## src/rtl/sprite_draw_scheduler_pkg.sv

```systemverilog
// Shared types and constants for the sprite draw scheduler: drawer indices,
// FSM state encoding and the queued request record.
package sprite_draw_scheduler_pkg;

  localparam int SPRITE_PIXELS = 64;
  localparam int SEL_W = 2;
  localparam int X_W   = 8;
  localparam int Y_W   = 7;
  localparam int COL_W = 3;

  localparam logic [SEL_W-1:0] DRW_UP    = 2'd0;
  localparam logic [SEL_W-1:0] DRW_DOWN  = 2'd1;
  localparam logic [SEL_W-1:0] DRW_LEFT  = 2'd2;
  localparam logic [SEL_W-1:0] DRW_RIGHT = 2'd3;

  typedef enum logic [1:0] {
    S_IDLE      = 2'd0,
    S_LAUNCH    = 2'd1,
    S_ARM       = 2'd2,
    S_WAIT_DONE = 2'd3
  } sched_state_e;

  // 17-bit queue entry: sel + x + y
  typedef struct packed {
    logic [SEL_W-1:0] sel;
    logic [X_W-1:0]   x;
    logic [Y_W-1:0]   y;
  } draw_req_t;

endpackage

```

## src/rtl/sprite_draw_scheduler_if.sv

```systemverilog
// Draw request handshake between the graphics FSM (master) and the scheduler (slave).
interface sprite_draw_scheduler_if;
  import sprite_draw_scheduler_pkg::*;

  logic             req_valid;
  logic             req_ready;
  logic [SEL_W-1:0] req_sel;
  logic [X_W-1:0]   req_x;
  logic [Y_W-1:0]   req_y;

  modport master (output req_valid, req_sel, req_x, req_y, input req_ready);
  modport slave  (input req_valid, req_sel, req_x, req_y, output req_ready);
endinterface

```

## src/rtl/sprite_draw_scheduler_fifo.sv

```systemverilog
// Request queue for the scheduler: power-of-2 depth, full/empty flags, push is
// refused whenever full regardless of a same-cycle pop.
module draw_req_fifo
  import sprite_draw_scheduler_pkg::*;
#(
  parameter int DEPTH = 4
) (
  input  logic      clock,
  input  logic      reset,
  input  logic      push,
  input  draw_req_t wdata,
  input  logic      pop,
  output draw_req_t rdata,
  output logic      full,
  output logic      empty
);
  localparam int AW = $clog2(DEPTH);
  localparam logic [AW-1:0] PTR_ONE = AW'(1);
  localparam logic [AW:0]   CNT_ONE = (AW+1)'(1);
  localparam logic [AW:0]   CNT_MAX = (AW+1)'(DEPTH);

  draw_req_t     mem [DEPTH];
  logic [AW-1:0] wr_ptr, rd_ptr;
  logic [AW:0]   count;
  logic          do_push, do_pop;

  assign full    = (count == CNT_MAX);
  assign empty   = (count == '0);
  assign do_push = push && !full;
  assign do_pop  = pop && !empty;
  assign rdata   = mem[rd_ptr];

  always_ff @(posedge clock)
    if (do_push) mem[wr_ptr] <= wdata;

  always_ff @(posedge clock or posedge reset) begin
    if (reset) begin
      wr_ptr <= '0;
      rd_ptr <= '0;
      count  <= '0;
    end else begin
      if (do_push) wr_ptr <= wr_ptr + PTR_ONE;
      if (do_pop)  rd_ptr <= rd_ptr + PTR_ONE;
      case ({do_push, do_pop})
        2'b10:   count <= count + CNT_ONE;
        2'b01:   count <= count - CNT_ONE;
        default: count <= count;
      endcase
    end
  end

endmodule

```

## src/rtl/sprite_draw_scheduler.sv

```systemverilog
// Shares the VGA write port among sprite drawers: queues requests, launches one
// drawer at a time and forwards its pixel stream until it reports done or times out.
module sprite_draw_scheduler
  import sprite_draw_scheduler_pkg::*;
#(
  parameter int NUM_DRAWERS = 4,
  parameter int QUEUE_DEPTH = 4,
  parameter int TIMEOUT     = 127
) (
  input  logic                         clock,
  input  logic                         reset,
  sprite_draw_scheduler_if.slave       req,
  output logic [NUM_DRAWERS-1:0]       drw_start,
  output logic [X_W-1:0]               drw_refX,
  output logic [Y_W-1:0]               drw_refY,
  input  logic [X_W*NUM_DRAWERS-1:0]   drw_x,
  input  logic [Y_W*NUM_DRAWERS-1:0]   drw_y,
  input  logic [COL_W*NUM_DRAWERS-1:0] drw_colour,
  input  logic [NUM_DRAWERS-1:0]       drw_writeEn,
  input  logic [NUM_DRAWERS-1:0]       drw_done,
  output logic [X_W-1:0]               x,
  output logic [Y_W-1:0]               y,
  output logic [COL_W-1:0]             colour,
  output logic                         writeEn,
  output logic                         busy,
  output logic                         timeout_err
);
  localparam int CNT_W = $clog2(TIMEOUT + 1);
  localparam logic [CNT_W-1:0] CNT_LAST = CNT_W'(TIMEOUT - 1);
  localparam logic [CNT_W-1:0] CNT_ONE  = CNT_W'(1);

  sched_state_e     state, state_nxt;
  draw_req_t        fifo_in, fifo_head;
  logic             fifo_full, fifo_empty, fifo_pop;
  logic [SEL_W-1:0] cur_sel;
  logic [CNT_W-1:0] cnt;
  logic             head_ok, load_cur, set_err, cnt_clr, cnt_inc;
  logic [X_W-1:0]   sel_x;
  logic [Y_W-1:0]   sel_y;
  logic [COL_W-1:0] sel_col;
  logic             sel_we, sel_done, pix_window;

  assign fifo_in.sel   = req.req_sel;
  assign fifo_in.x     = req.req_x;
  assign fifo_in.y     = req.req_y;
  assign req.req_ready = !fifo_full;

  draw_req_fifo #(.DEPTH(QUEUE_DEPTH)) u_fifo (
    .clock (clock),
    .reset (reset),
    .push  (req.req_valid),
    .wdata (fifo_in),
    .pop   (fifo_pop),
    .rdata (fifo_head),
    .full  (fifo_full),
    .empty (fifo_empty)
  );

  // Indices past the attached drawers are popped and discarded as errors.
  assign head_ok    = (32'(fifo_head.sel) < NUM_DRAWERS);
  assign busy       = (state != S_IDLE) || !fifo_empty;
  assign pix_window = (state == S_ARM) || (state == S_WAIT_DONE);

  always_comb begin
    drw_start = '0;
    sel_x     = '0;
    sel_y     = '0;
    sel_col   = '0;
    sel_we    = 1'b0;
    sel_done  = 1'b0;
    for (int i = 0; i < NUM_DRAWERS; i++) begin
      if (32'(cur_sel) == i) begin
        drw_start[i] = (state == S_LAUNCH);
        sel_x        = drw_x[X_W*i +: X_W];
        sel_y        = drw_y[Y_W*i +: Y_W];
        sel_col      = drw_colour[COL_W*i +: COL_W];
        sel_we       = drw_writeEn[i];
        sel_done     = drw_done[i];
      end
    end
  end

  always_ff @(posedge clock or posedge reset) begin
    if (reset) state <= S_IDLE;
    else       state <= state_nxt;
  end

  // ARM exists because the freshly started drawer still shows its old done=1.
  always_comb begin
    state_nxt = state;
    fifo_pop  = 1'b0;
    load_cur  = 1'b0;
    set_err   = 1'b0;
    cnt_clr   = 1'b0;
    cnt_inc   = 1'b0;
    case (state)
      S_IDLE: begin
        if (!fifo_empty) begin
          fifo_pop = 1'b1;
          load_cur = 1'b1;
          if (head_ok) state_nxt = S_LAUNCH;
          else         set_err   = 1'b1;
        end
      end
      S_LAUNCH: state_nxt = S_ARM;
      S_ARM: begin
        cnt_clr   = 1'b1;
        state_nxt = S_WAIT_DONE;
      end
      S_WAIT_DONE: begin
        if (sel_done) begin
          state_nxt = S_IDLE;
        end else if (cnt == CNT_LAST) begin
          set_err   = 1'b1;
          state_nxt = S_IDLE;
        end else begin
          cnt_inc = 1'b1;
        end
      end
      default: state_nxt = S_IDLE;
    endcase
  end

  always_ff @(posedge clock or posedge reset) begin
    if (reset) begin
      cur_sel     <= '0;
      drw_refX    <= '0;
      drw_refY    <= '0;
      cnt         <= '0;
      timeout_err <= 1'b0;
    end else begin
      if (load_cur) begin
        cur_sel  <= fifo_head.sel;
        drw_refX <= fifo_head.x;
        drw_refY <= fifo_head.y;
      end
      if (cnt_clr)      cnt <= '0;
      else if (cnt_inc) cnt <= cnt + CNT_ONE;
      if (set_err) timeout_err <= 1'b1;
    end
  end

  always_ff @(posedge clock or posedge reset) begin
    if (reset) begin
      x       <= '0;
      y       <= '0;
      colour  <= '0;
      writeEn <= 1'b0;
    end else begin
      x       <= sel_x;
      y       <= sel_y;
      colour  <= sel_col;
      writeEn <= sel_we && pix_window;
    end
  end

endmodule

```

## src/flat_wrapper.sv

```systemverilog
// flat-port wrapper written by rule: the top's interface ports become plain ports
module sprite_draw_scheduler_flat import sprite_draw_scheduler_pkg::*;
#(
  parameter int NUM_DRAWERS = 4,
  parameter int QUEUE_DEPTH = 4,
  parameter int TIMEOUT     = 127
)
  (clock, reset, drw_start, drw_refX, drw_refY, drw_x, drw_y, drw_colour, drw_writeEn, drw_done, x, y, colour, writeEn, busy, timeout_err, req_req_valid, req_req_sel, req_req_x, req_req_y, req_req_ready);
  sprite_draw_scheduler_if req_i ();
  input  logic clock;
  input  logic reset;
  output logic [NUM_DRAWERS-1:0] drw_start;
  output logic [X_W-1:0] drw_refX;
  output logic [Y_W-1:0] drw_refY;
  input  logic [X_W*NUM_DRAWERS-1:0] drw_x;
  input  logic [Y_W*NUM_DRAWERS-1:0] drw_y;
  input  logic [COL_W*NUM_DRAWERS-1:0] drw_colour;
  input  logic [NUM_DRAWERS-1:0] drw_writeEn;
  input  logic [NUM_DRAWERS-1:0] drw_done;
  output logic [X_W-1:0] x;
  output logic [Y_W-1:0] y;
  output logic [COL_W-1:0] colour;
  output logic writeEn;
  output logic busy;
  output logic timeout_err;
  input wire logic [$bits(req_i.req_valid)-1:0] req_req_valid;
  input wire logic [$bits(req_i.req_sel)-1:0] req_req_sel;
  input wire logic [$bits(req_i.req_x)-1:0] req_req_x;
  input wire logic [$bits(req_i.req_y)-1:0] req_req_y;
  output wire logic [$bits(req_i.req_ready)-1:0] req_req_ready;
  assign req_i.req_valid = req_req_valid;
  assign req_i.req_sel = req_req_sel;
  assign req_i.req_x = req_req_x;
  assign req_i.req_y = req_req_y;
  assign req_req_ready = req_i.req_ready;
  sprite_draw_scheduler #(.NUM_DRAWERS(NUM_DRAWERS), .QUEUE_DEPTH(QUEUE_DEPTH), .TIMEOUT(TIMEOUT)) u_core (.clock(clock), .reset(reset), .req(req_i), .drw_start(drw_start), .drw_refX(drw_refX), .drw_refY(drw_refY), .drw_x(drw_x), .drw_y(drw_y), .drw_colour(drw_colour), .drw_writeEn(drw_writeEn), .drw_done(drw_done), .x(x), .y(y), .colour(colour), .writeEn(writeEn), .busy(busy), .timeout_err(timeout_err));
endmodule
```

## config.mk

```make
export PLATFORM = ihp-sg13g2
export DESIGN_NAME = sprite_draw_scheduler_flat
export DESIGN_NICKNAME = d
export VERILOG_FILES = /design/src/rtl/sprite_draw_scheduler_pkg.sv /design/src/rtl/sprite_draw_scheduler_if.sv /design/src/rtl/sprite_draw_scheduler_fifo.sv /design/src/rtl/sprite_draw_scheduler.sv /design/src/flat_wrapper.sv
export SDC_FILE = /design/constraint.sdc
export NUM_CORES = 1
export LEC_CHECK = 0
export ABC_AREA = 1
export BUFFER_PORTS_ARGS = -buffer_cell sg13g2_buf_1
export CAP_MARGIN = 30
export CORE_UTILIZATION = 55
export DETAILED_ROUTE_END_ITERATION = 12
export GPL_ROUTABILITY_DRIVEN = 0
export PLACE_DENSITY = 0.82
export SYNTH_ARGS = -nofsm -noshare
export SYNTH_HDL_FRONTEND = slang
export SYNTH_SLANG_ARGS = --single-unit
```

## constraint.sdc

```tcl
create_clock -name clock -period 2.4 [get_ports clock]
set_clock_uncertainty 0.15 [all_clocks]
set_input_delay 0.24 -clock clock [delete_from_list [all_inputs] [get_ports clock]]
set_output_delay 0.24 -clock clock [all_outputs]
set_load 0.005 [all_outputs]
```

Yosys cells after proc, flatten, opt, wreduce, memory -nomap -nowiden

Memories as Yosys holds them, arrays and structs flattened. A register that Yosys moved wholly into a read port is not among the register bits.
Cells that the tools add are included.

Add/sub/neg operators: 5
Equal/unequal tests: 12
Muxes and demuxes: 42
Reduce and logical (&&, ||, !) cells: 14

Operator list:

| kind                                                                     | number |
|---|---|
| 7-bit 2-to-1 mux                                                         | 6 |
| 8-bit 2-to-1 mux                                                         | 4 |
| 1-bit 2-to-1 mux                                                         | 23 |
| 3-bit 2-to-1 mux                                                         | 4 |
| 2-bit equality test (second input constant)                              | 5 |
| 2-bit one-hot mux with 4 select lines                                    | 1 |
| 7-bit by 1-bit adder with 7-bit output (second input constant)           | 1 |
| 7-bit equality test (second input constant)                              | 1 |
| 2-bit by 1-bit equality test with 1-bit output (second input constant)   | 3 |
| 2-bit 2-to-1 mux                                                         | 3 |
| 3-bit one-hot mux with 2 select lines                                    | 1 |
| 2-bit nonzero test                                                       | 3 |
| 2-bit by 1-bit adder with 2-bit output (second input constant)           | 2 |
| 2-bit zero test                                                          | 2 |
| 3-bit by 1-bit adder with 3-bit output (second input constant)           | 1 |
| 3-bit equality test (second input constant)                              | 1 |
| 1-bit logical AND                                                        | 3 |
| 3-bit zero test                                                          | 1 |
| 3-bit by 2-bit inequality test with 1-bit output (second input constant) | 1 |
| 3-bit by 1-bit subtractor with 3-bit output (second input constant)      | 1 |
| 1-bit zero test                                                          | 2 |
| 1-bit logical OR                                                         | 2 |
| 2-bit inequality test (second input constant)                            | 1 |
| 2-bit AND reduction                                                      | 1 |

Register bits after elaboration: 36
Bits in writable memories: 68
Input port bits: 100
Memories kept: 1

Memory list:

| memory            | words | bits a word | read ports | clocked after memory_dff | wr ports | line                             | RTL |
|---|---|---|---|---|---|---|---|
| u_core.u_fifo.mem | 4     | 17          | 1          | 1                        | 1        | sprite_draw_scheduler_fifo.sv:22 | `draw_req_t mem [DEPTH];` |

Depth between registers and ports, before layout

Gate-level depths: netlist of the first run.

Word-level depth: 9
Depth in mapped cells: 9

Hierarchy

A second synthesis of the first run with hierarchy kept.

Cells, all modules: 585
Area total of the unflattened synthesis: 10189.4 µm²

Modules (own cells, without submodules):

| module                | times used | cells each | area each (µm²) | seq. area each (µm²) |
|---|---|---|---|---|
| draw_req_fifo         | 1          | 381        | 6328.0          | 3674.2 |
| sprite_draw_scheduler | 1          | 204        | 3861.4          | 2253.5 |

Worst setup path after synthesis of the first run

OpenSTA, ideal clock, no wires.

Path type: reg-to-reg
From: reg u_core.u_fifo.count[0]
To: mem u_core.u_fifo.mem[1][10] in the netlist's numbering
Setup time: 0.126 ns
Data arrival time: 0.835 ns
Data required time: 2.124 ns
Slack: 1.288 ns
Cell stages (with the launch flop): 9
Buffers on the path: 3
Period minus slack after synthesis: 1.112 ns
Cell sequence: dfrbpq_1 -> nor2_2 -> nand2_2 -> and2_1 -> buf_8 -> nand3_1 -> buf_8 -> buf_8 -> o21ai_1

Longest elaborated chain between the ends: 5

Ends and longest elaborated chain:

| what                                   | line                             | RTL |
|---|---|---|
| from (decl)                            | sprite_draw_scheduler_fifo.sv:24 | `logic [AW:0] count;` |
| from (signal assigned)                 | sprite_draw_scheduler_fifo.sv:45 | `2'b10: count <= count + CNT_ONE;` |
| from (signal assigned)                 | sprite_draw_scheduler_fifo.sv:46 | `2'b01: count <= count - CNT_ONE;` |
| from (signal assigned)                 | sprite_draw_scheduler_fifo.sv:47 | `default: count <= count;` |
| 3-bit equality test                    | sprite_draw_scheduler_fifo.sv:27 | `assign full = (count == CNT_MAX);` |
| 1-bit zero test                        | --                               |  |
| net req_req_ready                      | flat_wrapper.sv:30               | `output wire logic [$bits(req_i.req_ready)-1:0] req_req_ready;` |
| 1-bit logical AND                      | sprite_draw_scheduler_fifo.sv:29 | `assign do_push = push && !full;` |
| 1-bit 2-to-1 mux                       | sprite_draw_scheduler_fifo.sv:34 | `if (do_push) mem[wr_ptr] <= wdata;` |
| 1-bit 2-to-1 mux (not written as such) | sprite_draw_scheduler_fifo.sv:34 |  |
| to (decl)                              | sprite_draw_scheduler_fifo.sv:22 |  |

The timed path passes the listed nets, and every way through them passes these cells.

Final worst setup path of the first run

From: reg u_core.cur_sel[0] (read register of u_core.u_fifo.mem)
To: reg u_core.colour[1]

Longest elaborated chain between the ends: 5
Elaborated cells between the ends (all ways): 8

Ends and longest elaborated chain:

| what                           | line                         | RTL |
|---|---|---|
| from (decl)                    | sprite_draw_scheduler.sv:35  | `logic [SEL_W-1:0] cur_sel;` |
| 2-bit zero test                | sprite_draw_scheduler.sv:72  | `if (32'(cur_sel) == i) begin` |
| 3-bit 2-to-1 mux (3 in series) | sprite_draw_scheduler.sv:72  |  |
| 3-bit 2-to-1 mux (*)           | sprite_draw_scheduler.sv:72  |  |
| net u_core.sel_col[1]          | sprite_draw_scheduler.sv:40  | `logic [COL_W-1:0] sel_col;` |
| to (signal assigned)           | sprite_draw_scheduler.sv:152 | `colour <= sel_col;` |
| to (decl)                      | sprite_draw_scheduler.sv:23  | `output logic [COL_W-1:0] colour,` |

Mark *: on every way through the listed nets, which the timed path passes. The rest lies on a longest branch.
A chain may end at the register's enable or synchronous reset.

==> flow_metrics.env, run 1 <==
export IMPL_io_buffers=140
export IMPL_timing_critical_path_from="u_core.cur_sel[0]"
export IMPL_timing_worst_setup_path_type="reg2reg"
export IMPL_fmax_mhz=438.1
export IMPL_yosysWarnings=1
export IMPL_ff_latch_area_mm2=0.005928
export IMPL_placementRows=36
export IMPL_timing_critical_path_required_ns=2.49
export IMPL_final_fill_count=711
export IMPL_drt_iter0_drc=420
export IMPL_timing_critical_path_fanout_max=8
export IMPL_area_growth_syn_to_layout_pct=36.10
export IMPL_grt_first_pass_wirelength_mm=39.16
export IMPL_cts_setup_buffers=0
export IMPL_synth_yosys_seq_area_share=0.5512
export IMPL_ff2ff_setup_slack_ns=0.12
export IMPL_critical_path_top_delay_family="buffers and inverters"
export IMPL_rsz0062_at_grt="no"
export IMPL_die_height_um=174.8
export IMPL_synthDistinctLibCells=27
export IMPL_final_setup_tns_ns=0
export IMPL_leakagePower_nw=406.7
export IMPL_endpoint_kind="flop"
export IMPL_synth_top_cells_by_count="sg13g2_o21ai_1, sg13g2_dfrbpq_1, sg13g2_nand2_1, sg13g2_nand2_2, sg13g2_inv_1"
export IMPL_via_count_of_the_routed_design=5606
export IMPL_finalCriticalPeriod_ns=2.283
export IMPL_gr_usage_all_layers=0.1113
export IMPL_grt_antenna_before_repair=0
export IMPL_total_die_area_mm2=0.03057
export IMPL_clkLatencyLatePin_ns=0.36
export IMPL_clk_root_buf="sg13g2_buf_8"
export IMPL_h_tree_depth=5
export IMPL_yosysTopAreaCellShare=0.5512
export IMPL_ys_flop_type="sg13g2_dfrbpq_1"
export IMPL_die_w_um=174.8
export IMPL_yosys_cell_count_top_type="sg13g2_o21ai_1"
export IMPL_clock_path_buffers=3
export IMPL_final_max_slew_violation_count=0
export IMPL_regToRegEndpoint="u_core.colour[1]"
export IMPL_startpoint_of_the_lowest_slack_register_to_register_path="u_core.cur_sel[0]"
export IMPL_final_setup_viol_count=0
export IMPL_violations="max-fanout violations"
export IMPL_synth_largest_area_cell="sg13g2_dfrbpq_1"
export IMPL_taps=0
export IMPL_i_o_pins=141
export IMPL_synth_area_leaders="sg13g2_dfrbpq_1, sg13g2_o21ai_1, sg13g2_nand2_2"
export IMPL_grt_start_max_net_pins=17
export IMPL_final_critical_path_setup_slack_ns=0.1173
export IMPL_number_of_global_route_vias_before_repair=5605
export IMPL_ctsResizeCount=0
export IMPL_worstRegToRegCells=8
export IMPL_arrival_ns=2.37
export IMPL_cp_num_cells=8
export IMPL_critPathLaunchType="flop"
export IMPL_synth_cell_area_mm2=0.01076
export IMPL_cts_buffers_inserted=49
export IMPL_drt_wirelength_per_cell_um=26.24
export IMPL_drive_gt1_frac=0.1147
export IMPL_drt_antenna_violating_nets=0
export IMPL_multiInputGateArea_mm2=0.003769
export IMPL_cp_buffers_inverters=5
export IMPL_detail_route_wirelength_mm=25.16
export IMPL_route_detailed_vias_per_inst=5.846
export IMPL_worst_hold_startpoint="req_req_x[4]"
export IMPL_worst_slew_pin_slew_ns=0.3688
export IMPL_finish_instance_area_mm2=0.01464
export IMPL_placement_stage_cell_area_mm2=0.01190
export IMPL_num_clock_sinks=121
export IMPL_holdCritPathClass="in2reg"
export IMPL_globalRoute_totalOverflow=0
export IMPL_cp_endpoint="u_core.colour[1]"
export IMPL_number_of_instances_in_the_synthesized_netlist=606
export IMPL_average_instance_area_after_synthesis_um2=17.75
export IMPL_dp_final_hpwl_mm=16.16
export IMPL_critical_path_slowest_cell="sg13g2_dlygate4sd3_1"
export IMPL_pre_cts_slack_ns=0.7505
export IMPL_powerDensity_mw_per_mm2=661.2
export IMPL_core_area_mm2=0.01894
export IMPL_maximum_ir_drop_on_the_vdd_rail_uv=20650
export IMPL_n_antenna_cell=0
export IMPL_drt_first_pass_iters=4
export IMPL_postSynthRegisterBits=121
export IMPL_layout_nets=1054
export IMPL_max_slew_margin_rel=0.8529
export IMPL_run_status="complete, but fails checks"
export IMPL_tritoncts="built"
export IMPL_min_period_over_period=0.9511
export IMPL_critical_path_max_stage_delay_ns=0.43
export IMPL_cell_chain_critical_path="inv_1 -> nor2_1 -> buf_1 -> buf_1 -> a22oi_1 -> dlygate4sd3_1 -> nand2_1 -> dlygate4sd3_1"
export IMPL_finalHoldViolations=0
export IMPL_timing_max_cap_violations=0
export IMPL_floorplan_initialDensity=0.5678
export IMPL_pins_over_their_fanout_limit=1
export IMPL_worst_setup_hold_path_clk_slew_ns=0.03
export IMPL_detail_route_drc_violations=0
what timing repair did:
item	in CTS	in global routing
setup endpoints to repair	0	0
endpoints found under the hold margin	82	0
hold buffers	73	0
worst min-delay path: cells and delay by family:
| family | cells | cell delay (ns) |
|---|---|---|
| buf+inv | 2 | 0.17 |
| compound gates | 1 | 0.09 |
flip-flops by register name, indices dropped and copies added (netlist names):
register and cells:
u_core.timeout_err 1, u_core.u_fifo.mem 68, u_core.cur_sel 2, u_core.cnt 7, u_core.u_fifo.wr_ptr 2, u_core.y 7, u_core.x 8, u_core.drw_refY 7
u_core.u_fifo.count 3, u_core.colour 3, u_core.state 2, u_core.drw_refX 8, u_core.u_fifo.rd_ptr 2, u_core.writeEn 1
how the worst min path moves through the flow:
stage | end | slack (ns) | cells after the start
after floorplan | u_core.u_fifo.rd_ptr[1] | 0.11 | 1
after detailed placement | u_core.u_fifo.rd_ptr[1] | 0.12 | 1
final | u_core.u_fifo.mem[3][11] | 0.02 | 3
after CTS | u_core.u_fifo.mem[3][11] | 0.02 | 3
after global routing | u_core.u_fifo.mem[1][11] | 0.04 | 3
after global placement | u_core.u_fifo.rd_ptr[1] | 0.12 | 1
cells by family (layout without fill, tap and decap cells):
logic type,Yosys count,after routing,synth area share
other cells,1,68,0.0006749
mux,15,15,0.02531
flops,121,121,0.5512
simple gates,183,183,0.1496
xor+xnor,9,9,0.01215
compound gates,185,185,0.1632
buf+inv,92,378,0.09785
cells in the final DEF, fill, tap and decap left out, drive strengths merged:
cell type	n
nand2b	4
a21o	1
nand2	117
nor2	29
xor2	1
tiehi	68
buf	245
dfrbpq	121
mux2	15
a21oi	23
o21ai	123
and2	1
dlygate4sd3	73
xnor2	8
a22oi	38
inv	60
nor3	1
nand3	23
nor2b	8
where the power goes:
part           switching, mW  internal [mW]
registers              0.362           4.00
clock network          0.776           1.98
logic                   1.39           1.17
final cells by class:
type	instances	area share
clock inverter	7	0.002603
sequential	121	0.4049
clock buffer	49	0.1028
timing repair buffer	269	0.1786
inverter	53	0.01996
tie	68	0.03371
multi-input combinational	392	0.2574
metrics by stage:
stage	utilization	total power [mW]	std cells	hold WS, ns
2_1_floorplan	-	5.944	673	0.1101
3_3_place_gp	0.6284	6.300	830	0.1210
3_5_place_dp	0.6284	6.422	830	0.1243
4_1_cts	0.7728	9.587	959	0.02250
5_1_grt	0.7728	10.11	959	0.03983
6_report	0.7728	9.679	959	0.02431
routing by layer:
metal / GRT usage / vias up / wire, µm
Metal1: - / 2764 / -
Metal2: 0.2820 / 2606 / 12440
Metal3: 0.1652 / 232 / 11120
Metal4: 0.01286 / 4 / 1574
Metal5: 0 / - / 23
Power figures use the tool's default switching activity.
==> inputs of run 2 (changes only) <==
Settings changed: CTS_BUF_LIST set to sg13g2_buf_16.
==> run 2 against run 1 <==
  * The flow still finishes with violations (max-fanout violations)
  * Setup slack better by 0.55 ns
  * Critical path depth down 1
  * Critical endpoint is now u_core.u_fifo.mem[2][5]
  * Design area down 2.5%
  * Critical path type unchanged
  * Combinational power down 15%
  * Total power up 7.9%
  * Fmax up 32%
  * Hold slack worse by 0.0039 ns
  * Non-clock buffer count down 66
  * Via count down 7.7%
==> flow_metrics.env, run 2 (synthesis gave the netlist of run 1 again) <==
export IMPL_violations="max-fanout violations"
export IMPL_max_slew_margin_rel=0.8089
export IMPL_timing_critical_path_required_ns=2.39
export IMPL_dp_final_hpwl_mm=16.16
export IMPL_n_antenna_cell=0
export IMPL_leakagePower_nw=428.6
export IMPL_floorplan_initialDensity=0.5678
export IMPL_gr_usage_all_layers=0.09960
export IMPL_reg_top3="u_core.u_fifo.mem (68), u_core.drw_refX (8), u_core.x (8)"
export IMPL_switching_power_mw=2.620
export IMPL_p_sw_frac=0.2508
export IMPL_most_common_layout_cells="sg13g2_buf_1, sg13g2_o21ai_1, sg13g2_dfrbpq_1"
export IMPL_power_share_combinational=0.209
export IMPL_num_clock_sinks=121
export IMPL_most_flops_register="u_core.u_fifo.mem"
export IMPL_critPathLaunchType="flop"
export IMPL_powerDensity_mw_per_mm2=731.6
export IMPL_io_buffers=140
export IMPL_grt_start_max_net_pins=17
export IMPL_i_o_pins=141
export IMPL_metal2_length_mm=11.40
export IMPL_route_detailed_vias_per_inst=5.793
export IMPL_worst_slew_pin_slew_ns=0.4791
export IMPL_tritoncts="built"
export IMPL_clk_root_buf="sg13g2_buf_16"
export IMPL_clock_path_buffers=3
export IMPL_number_of_global_route_vias_before_repair=5210
export IMPL_finalCriticalPeriod_ns=1.730
export IMPL_final_setup_viol_count=0
export IMPL_largest_reg_flops=68
export IMPL_final_fill_count=735
export IMPL_final_setup_tns_ns=0
export IMPL_drt_antenna_violating_nets=0
export IMPL_finalHoldViolations=0
export IMPL_detailroute_wirelength_metal3_mm=10.37
export IMPL_timing_worst_setup_path_type="reg2reg"
export IMPL_clkLatencyLatePin_ns=0.28
export IMPL_fmax_mhz=577.9
export IMPL_drt_iter0_drc=388
export IMPL_run_status="complete, but fails checks"
export IMPL_taps=0
export IMPL_maximum_ir_drop_on_the_vdd_rail_uv=22700
export IMPL_cts_buffers_inserted=49
export IMPL_area_growth_syn_to_layout_pct=32.76
export IMPL_grt_first_pass_wirelength_mm=35.31
export IMPL_via_count_of_the_routed_design=5173
export IMPL_placementRows=36
export IMPL_drt_wirelength_per_cell_um=25.32
export IMPL_totalPowerFinal_mw=10.45
export IMPL_ctsResizeCount=0
export IMPL_globalRoute_totalOverflow=0
export IMPL_core_area_mm2=0.01894
export IMPL_detail_route_drc_violations=0
export IMPL_die_height_um=174.8
export IMPL_holdCritPathClass="in2reg"
export IMPL_metal4RoutedLength_um=837
export IMPL_total_die_area_mm2=0.03057
export IMPL_grt_antenna_before_repair=0
export IMPL_timing_max_cap_violations=0
export IMPL_endpoint_kind="flop"
export IMPL_rsz0062_at_grt="no"
export IMPL_timing_critical_path_fanout_max=8
export IMPL_power_frac_clock=0.374
export IMPL_p_int_mw=7.826
export IMPL_min_period_over_period=0.7210
export IMPL_drt_first_pass_iters=4
export IMPL_sequential_share_of_power=0.417
export IMPL_multiInputGateArea_mm2=0.003769
export IMPL_detail_route_wirelength_mm=22.61
export IMPL_arrival_ns=1.72
export IMPL_final_max_slew_violation_count=0
export IMPL_pins_over_their_fanout_limit=1
export IMPL_mostFrequentLayoutCell="sg13g2_buf_1"
export IMPL_layout_nets=988
export IMPL_worst_setup_hold_path_clk_slew_ns=0.02
export IMPL_h_tree_depth=5
export IMPL_die_w_um=174.8
export IMPL_ff_latch_area_mm2=0.005928
export IMPL_drive_gt1_frac=0.1232
-- run 2: cell count changes in the layout (fill, tap and decap cells not counted) --
cell                  previous run  this run
sg13g2_buf_8                    33         0
sg13g2_buf_16                   16        49
sg13g2_dlygate4sd3_1            73         7
-- run 2: area by class of cell --
class	instances	share of cell area
Clock inverter	7	0.002668
Inverter	53	0.02046
Tie cell	68	0.03456
Clock buffer	49	0.1557
Sequential cell	121	0.4151
Multi-Input combinational cell	392	0.2639
Timing Repair Buffer	203	0.1076
-- run 2: timing repair --
item / 4_1_cts / 5_1_grt
setup buffers: 0 / 0
hold endpoints to repair: 4 / 1
hold buffers: 6 / 1
endpoints found under the setup margin: 0 / 0
-- run 2: path summary, 6_finish.rpt --
path / startpoint / end / slack (ns) / cells after the start
setup / recovery: u_core.u_fifo.count[0] / u_core.u_fifo.mem[2][5] / 0.67 / 7
max in group asynchronous: reset / u_core.cnt[3] / 1.38 / 4
setup reg to reg: u_core.u_fifo.count[0] / u_core.u_fifo.mem[2][5] / 0.67 / 7
hold reg to reg: u_core.u_fifo.rd_ptr[1] / u_core.u_fifo.rd_ptr[1] / 0.13 / 1
min in group asynchronous: reset / u_core.drw_refX[0] / 0.17 / 2
hold / removal: drw_y[22] / u_core.y[1] / 0.02 / 3
-- run 2: per-layer routing --
layer	track usage	share of wire	vias to the layer above
Metal3	0.1553	0.46	159
Metal5	0	0	-
Metal1	-	-	2630
Metal2	0.2532	0.50	2384
Metal4	0.001035	0.037	0
-- run 2: worst max-delay path, cell delays in order, from the launching register on --
cell,delay (ns)
sg13g2_dfrbpq_1,0.21
sg13g2_nor2_2,0.09
sg13g2_nand2_2,0.04
sg13g2_and2_1,0.12
sg13g2_buf_1,0.16
sg13g2_nand3_1,0.44
sg13g2_buf_1,0.26
sg13g2_o21ai_1,0.12
-- run 2: power groups by stage --
stage / clock network (mW) / registers (mW) / logic [mW]
after CTS: 3.92 / 4.36 / 2.16
after global routing: 4.03 / 4.42 / 2.43
final: 3.91 / 4.36 / 2.18
after floorplan: 0 / 4.27 / 1.67
after global placement: 0 / 4.33 / 1.97
after detailed placement: 0 / 4.36 / 2.06
-- run 2: through the flow --
step | setup slack [ns] | hold WS (ns) | utilization | instance area [µm²] | instances
global placement | 0.8573 | 0.1210 | 0.6284 | 11900 | 830
detailed placement | 0.7505 | 0.1243 | 0.6284 | 11900 | 830
finish | 0.6696 | 0.02042 | 0.7538 | 14280 | 893
global route | 0.5368 | 0.001044 | 0.7538 | 14280 | 893
CTS | 0.6829 | 0.0006444 | 0.7530 | 14260 | 892
floorplan | 0.8742 | 0.1101 | - | 11240 | 673
==> inputs of run 3 (changes only) <==
Clock period 2.4 ns to 1.8 ns, I/O delays scaled along.
==> run 3 against run 2 <==
  * Setup slack got worse by 0.63 ns
  * Critical path type unchanged
  * Cell count grew 9.4%
  * The flow still finishes with violations (max-fanout violations)
  * Clock power up 34%
  * Wire length up 42%
  * Sequential share of layout area fell by 3.5 points
  * Largest power group unchanged
  * Critical path depth stayed put
  * Critical endpoint is now u_core.writeEn
  * Hold slack improved by 0.0030 ns
  * First-iteration DRC count grew 59%
  * Non-clock buffer count up 84
  * Via count up 20%
  * Sequential power grew 35%
==> flow_metrics.env, run 3 (synthesis gave the netlist of run 1 again) <==
export IMPL_run_status="complete, but fails checks"
export IMPL_violations="max-fanout violations"
export IMPL_min_period_over_period=0.9773
export IMPL_drt_first_pass_iters=4
export IMPL_route_detailed_vias_per_inst=6.362
export IMPL_n_antenna_cell=0
export IMPL_number_of_global_route_vias_before_repair=5929
export IMPL_layout_cells_non_filler=977
export IMPL_final_setup_viol_count=0
export IMPL_grt_first_pass_wirelength_mm=45.40
export IMPL_worstHoldPathCells=3
export IMPL_i_o_pins=141
export IMPL_detail_route_drc_violations=0
export IMPL_startpoint_of_the_lowest_slack_register_to_register_path="u_core.cur_sel[1]"
export IMPL_dp_final_hpwl_mm=16.72
export IMPL_io_buffers=140
export IMPL_worst_path_most_repeated_cell="sg13g2_dlygate4sd3_1"
export IMPL_timing_critical_path_from="u_core.cur_sel[1]"
export IMPL_top_layer="Metal5"
export IMPL_cp_buffers_inverters=4
export IMPL_worst_hold_startpoint="req_req_x[3]"
export IMPL_hold_worst_slack_ns=0.02340
export IMPL_drt_wirelength_per_cell_um=32.78
export IMPL_holdCritPathClass="in2reg"
export IMPL_fmax_mhz=568.5
export IMPL_die_height_um=174.8
export IMPL_cp_num_cells=7
export IMPL_taps=0
export IMPL_drive_gt1_frac=0.1372
export IMPL_gr_usage_all_layers=0.1326
export IMPL_metal2_length_mm=15.49
export IMPL_arrival_ns=1.78
export IMPL_leakagePower_nw=388.3
export IMPL_max_slew_margin_rel=0.8152
export IMPL_worst_slew_pin_slew_ns=0.4633
export IMPL_num_clock_sinks=121
export IMPL_clock_path_buffers=3
export IMPL_drt_iter0_drc=616
export IMPL_detailroute_wirelength_metal3_mm=12.77
export IMPL_grt_antenna_before_repair=0
export IMPL_endpoint_kind="flop"
export IMPL_worst_setup_hold_path_clk_slew_ns=0.02
export IMPL_via_count_of_the_routed_design=6216
export IMPL_maximum_ir_drop_on_the_vdd_rail_uv=24140
export IMPL_drt_antenna_violating_nets=0
export IMPL_timing_critical_path_required_ns=1.82
export IMPL_timing_max_cap_violations=0
export IMPL_powerDensity_mw_per_mm2=950.3
export IMPL_grt_start_max_net_pins=17
export IMPL_critPathLaunchType="flop"
export IMPL_final_setup_tns_ns=0
export IMPL_ff2ff_setup_slack_ns=0.04
export IMPL_mostFrequentLayoutCell="sg13g2_buf_1"
export IMPL_timing_worst_setup_path_type="reg2reg"
export IMPL_metal4RoutedLength_mm=3.629
export IMPL_cell_chain_critical_path="inv_2 -> nor2_2 -> buf_2 -> a22oi_1 -> dlygate4sd3_1 -> a21oi_1 -> dlygate4sd3_1"
export IMPL_core_area_mm2=0.01894
export IMPL_most_flops_register="u_core.u_fifo.mem"
export IMPL_pins_over_their_fanout_limit=1
export IMPL_cts_buffers_inserted=49
export IMPL_largest_reg_flops=68
export IMPL_worstRegToRegCells=7
export IMPL_h_tree_depth=5
export IMPL_layout_nets=1072
export IMPL_clk_root_buf="sg13g2_buf_16"
export IMPL_clkLatencyLatePin_ns=0.29
export IMPL_most_common_layout_cells="sg13g2_buf_1, sg13g2_o21ai_1, sg13g2_dfrbpq_1"
export IMPL_floorplan_initialDensity=0.5678
export IMPL_final_max_slew_violation_count=0
export IMPL_totalPowerFinal_mw=14.83
export IMPL_finalHoldViolations=0
export IMPL_area_growth_syn_to_layout_pct=45.09
export IMPL_final_fill_count=579
export IMPL_reg_top3="u_core.u_fifo.mem (68), u_core.drw_refX (8), u_core.x (8)"
export IMPL_finish_utilization=0.8239
export IMPL_die_w_um=174.8
export IMPL_globalRoute_totalOverflow=0
export IMPL_detail_route_wirelength_mm=32.03
export IMPL_total_die_area_mm2=0.03057
export IMPL_finalCriticalPeriod_ns=1.759
export IMPL_placementRows=36
export IMPL_critical_path_max_stage_delay_ns=0.41
export IMPL_critical_path_top_delay_family="buffers and inverters"
export IMPL_critical_path_slowest_cell="sg13g2_dlygate4sd3_1"
export IMPL_dp_cells=839
export IMPL_timing_critical_path_fanout_max=8
export IMPL_tritoncts="built"
run 3: changes by cell type in the layout (fill, tap and decap cells not counted), moves of 2 or more:
cell,delta
sg13g2_buf_1,-6
sg13g2_buf_2,+15
sg13g2_buf_4,+4
sg13g2_dfrbpq_1,-2
sg13g2_dfrbpq_2,+2
sg13g2_dlygate4sd3_1,+70
run 3: area by class of cell:
cell class / count / area, µm² / share of cell area
inverters: 53 / 293.9 / 0.01883
clock buffers: 49 / 2223 / 0.1424
repair buffers: 287 / 2854 / 0.1829
clock inverters: 7 / 38.10 / 0.002442
multi-input cells: 392 / 3772 / 0.2417
tie cells: 68 / 493.5 / 0.03162
flip-flops and latches: 121 / 5931 / 0.3801
run 3: report_power, final:
group | internal, mW | switching [mW]
clock network | 3.95 | 1.30
logic | 1.59 | 2.11
registers | 5.34 | 0.541
run 3: path summary, 6_finish.rpt:
path                                                 end
worst max-delay path                      u_core.writeEn
worst min-delay path            u_core.u_fifo.mem[0][10]
worst max register to register            u_core.writeEn
worst min register to register  u_core.u_fifo.mem[2][12]
max in group asynchronous             u_core.drw_refY[1]
min in group asynchronous                    u_core.x[0]
run 3: layer usage:
| layer | vias up | track usage |
|---|---|---|
| Metal2 | 2937 | 0.3459 |
| Metal4 | 28 | 0.02513 |
| Metal1 | 2797 | - |
| Metal3 | 454 | 0.1821 |
| Metal5 | - | 0 |
run 3: repair_timing:
| item | in CTS | in global routing |
|---|---|---|
| hold buffers | 78 | 0 |
| resized for setup | 0 | 12 |
| endpoints found under the setup margin | 0 | 27 |
| endpoints found under the hold margin | 39 | 0 |
| setup buffers | 0 | 5 |
run 3: worst reg2reg max path, stage by stage, from the launching register on:
cell and delay [ns]:
sg13g2_dfrbpq_2 0.22, sg13g2_inv_2 0.07, sg13g2_nor2_2 0.09, sg13g2_buf_2 0.15
sg13g2_a22oi_1 0.08, sg13g2_dlygate4sd3_1 0.41, sg13g2_a21oi_1 0.09, sg13g2_dlygate4sd3_1 0.38
run 3: through the flow:
stage                     area [µm²]  worst slack, ns
after floorplan                11240           0.3342
after global placement         12020           0.3020
after detailed placement       12020           0.1799
after CTS                      15550          0.02309
after global routing           15610        -0.001715
final                          15610          0.04085
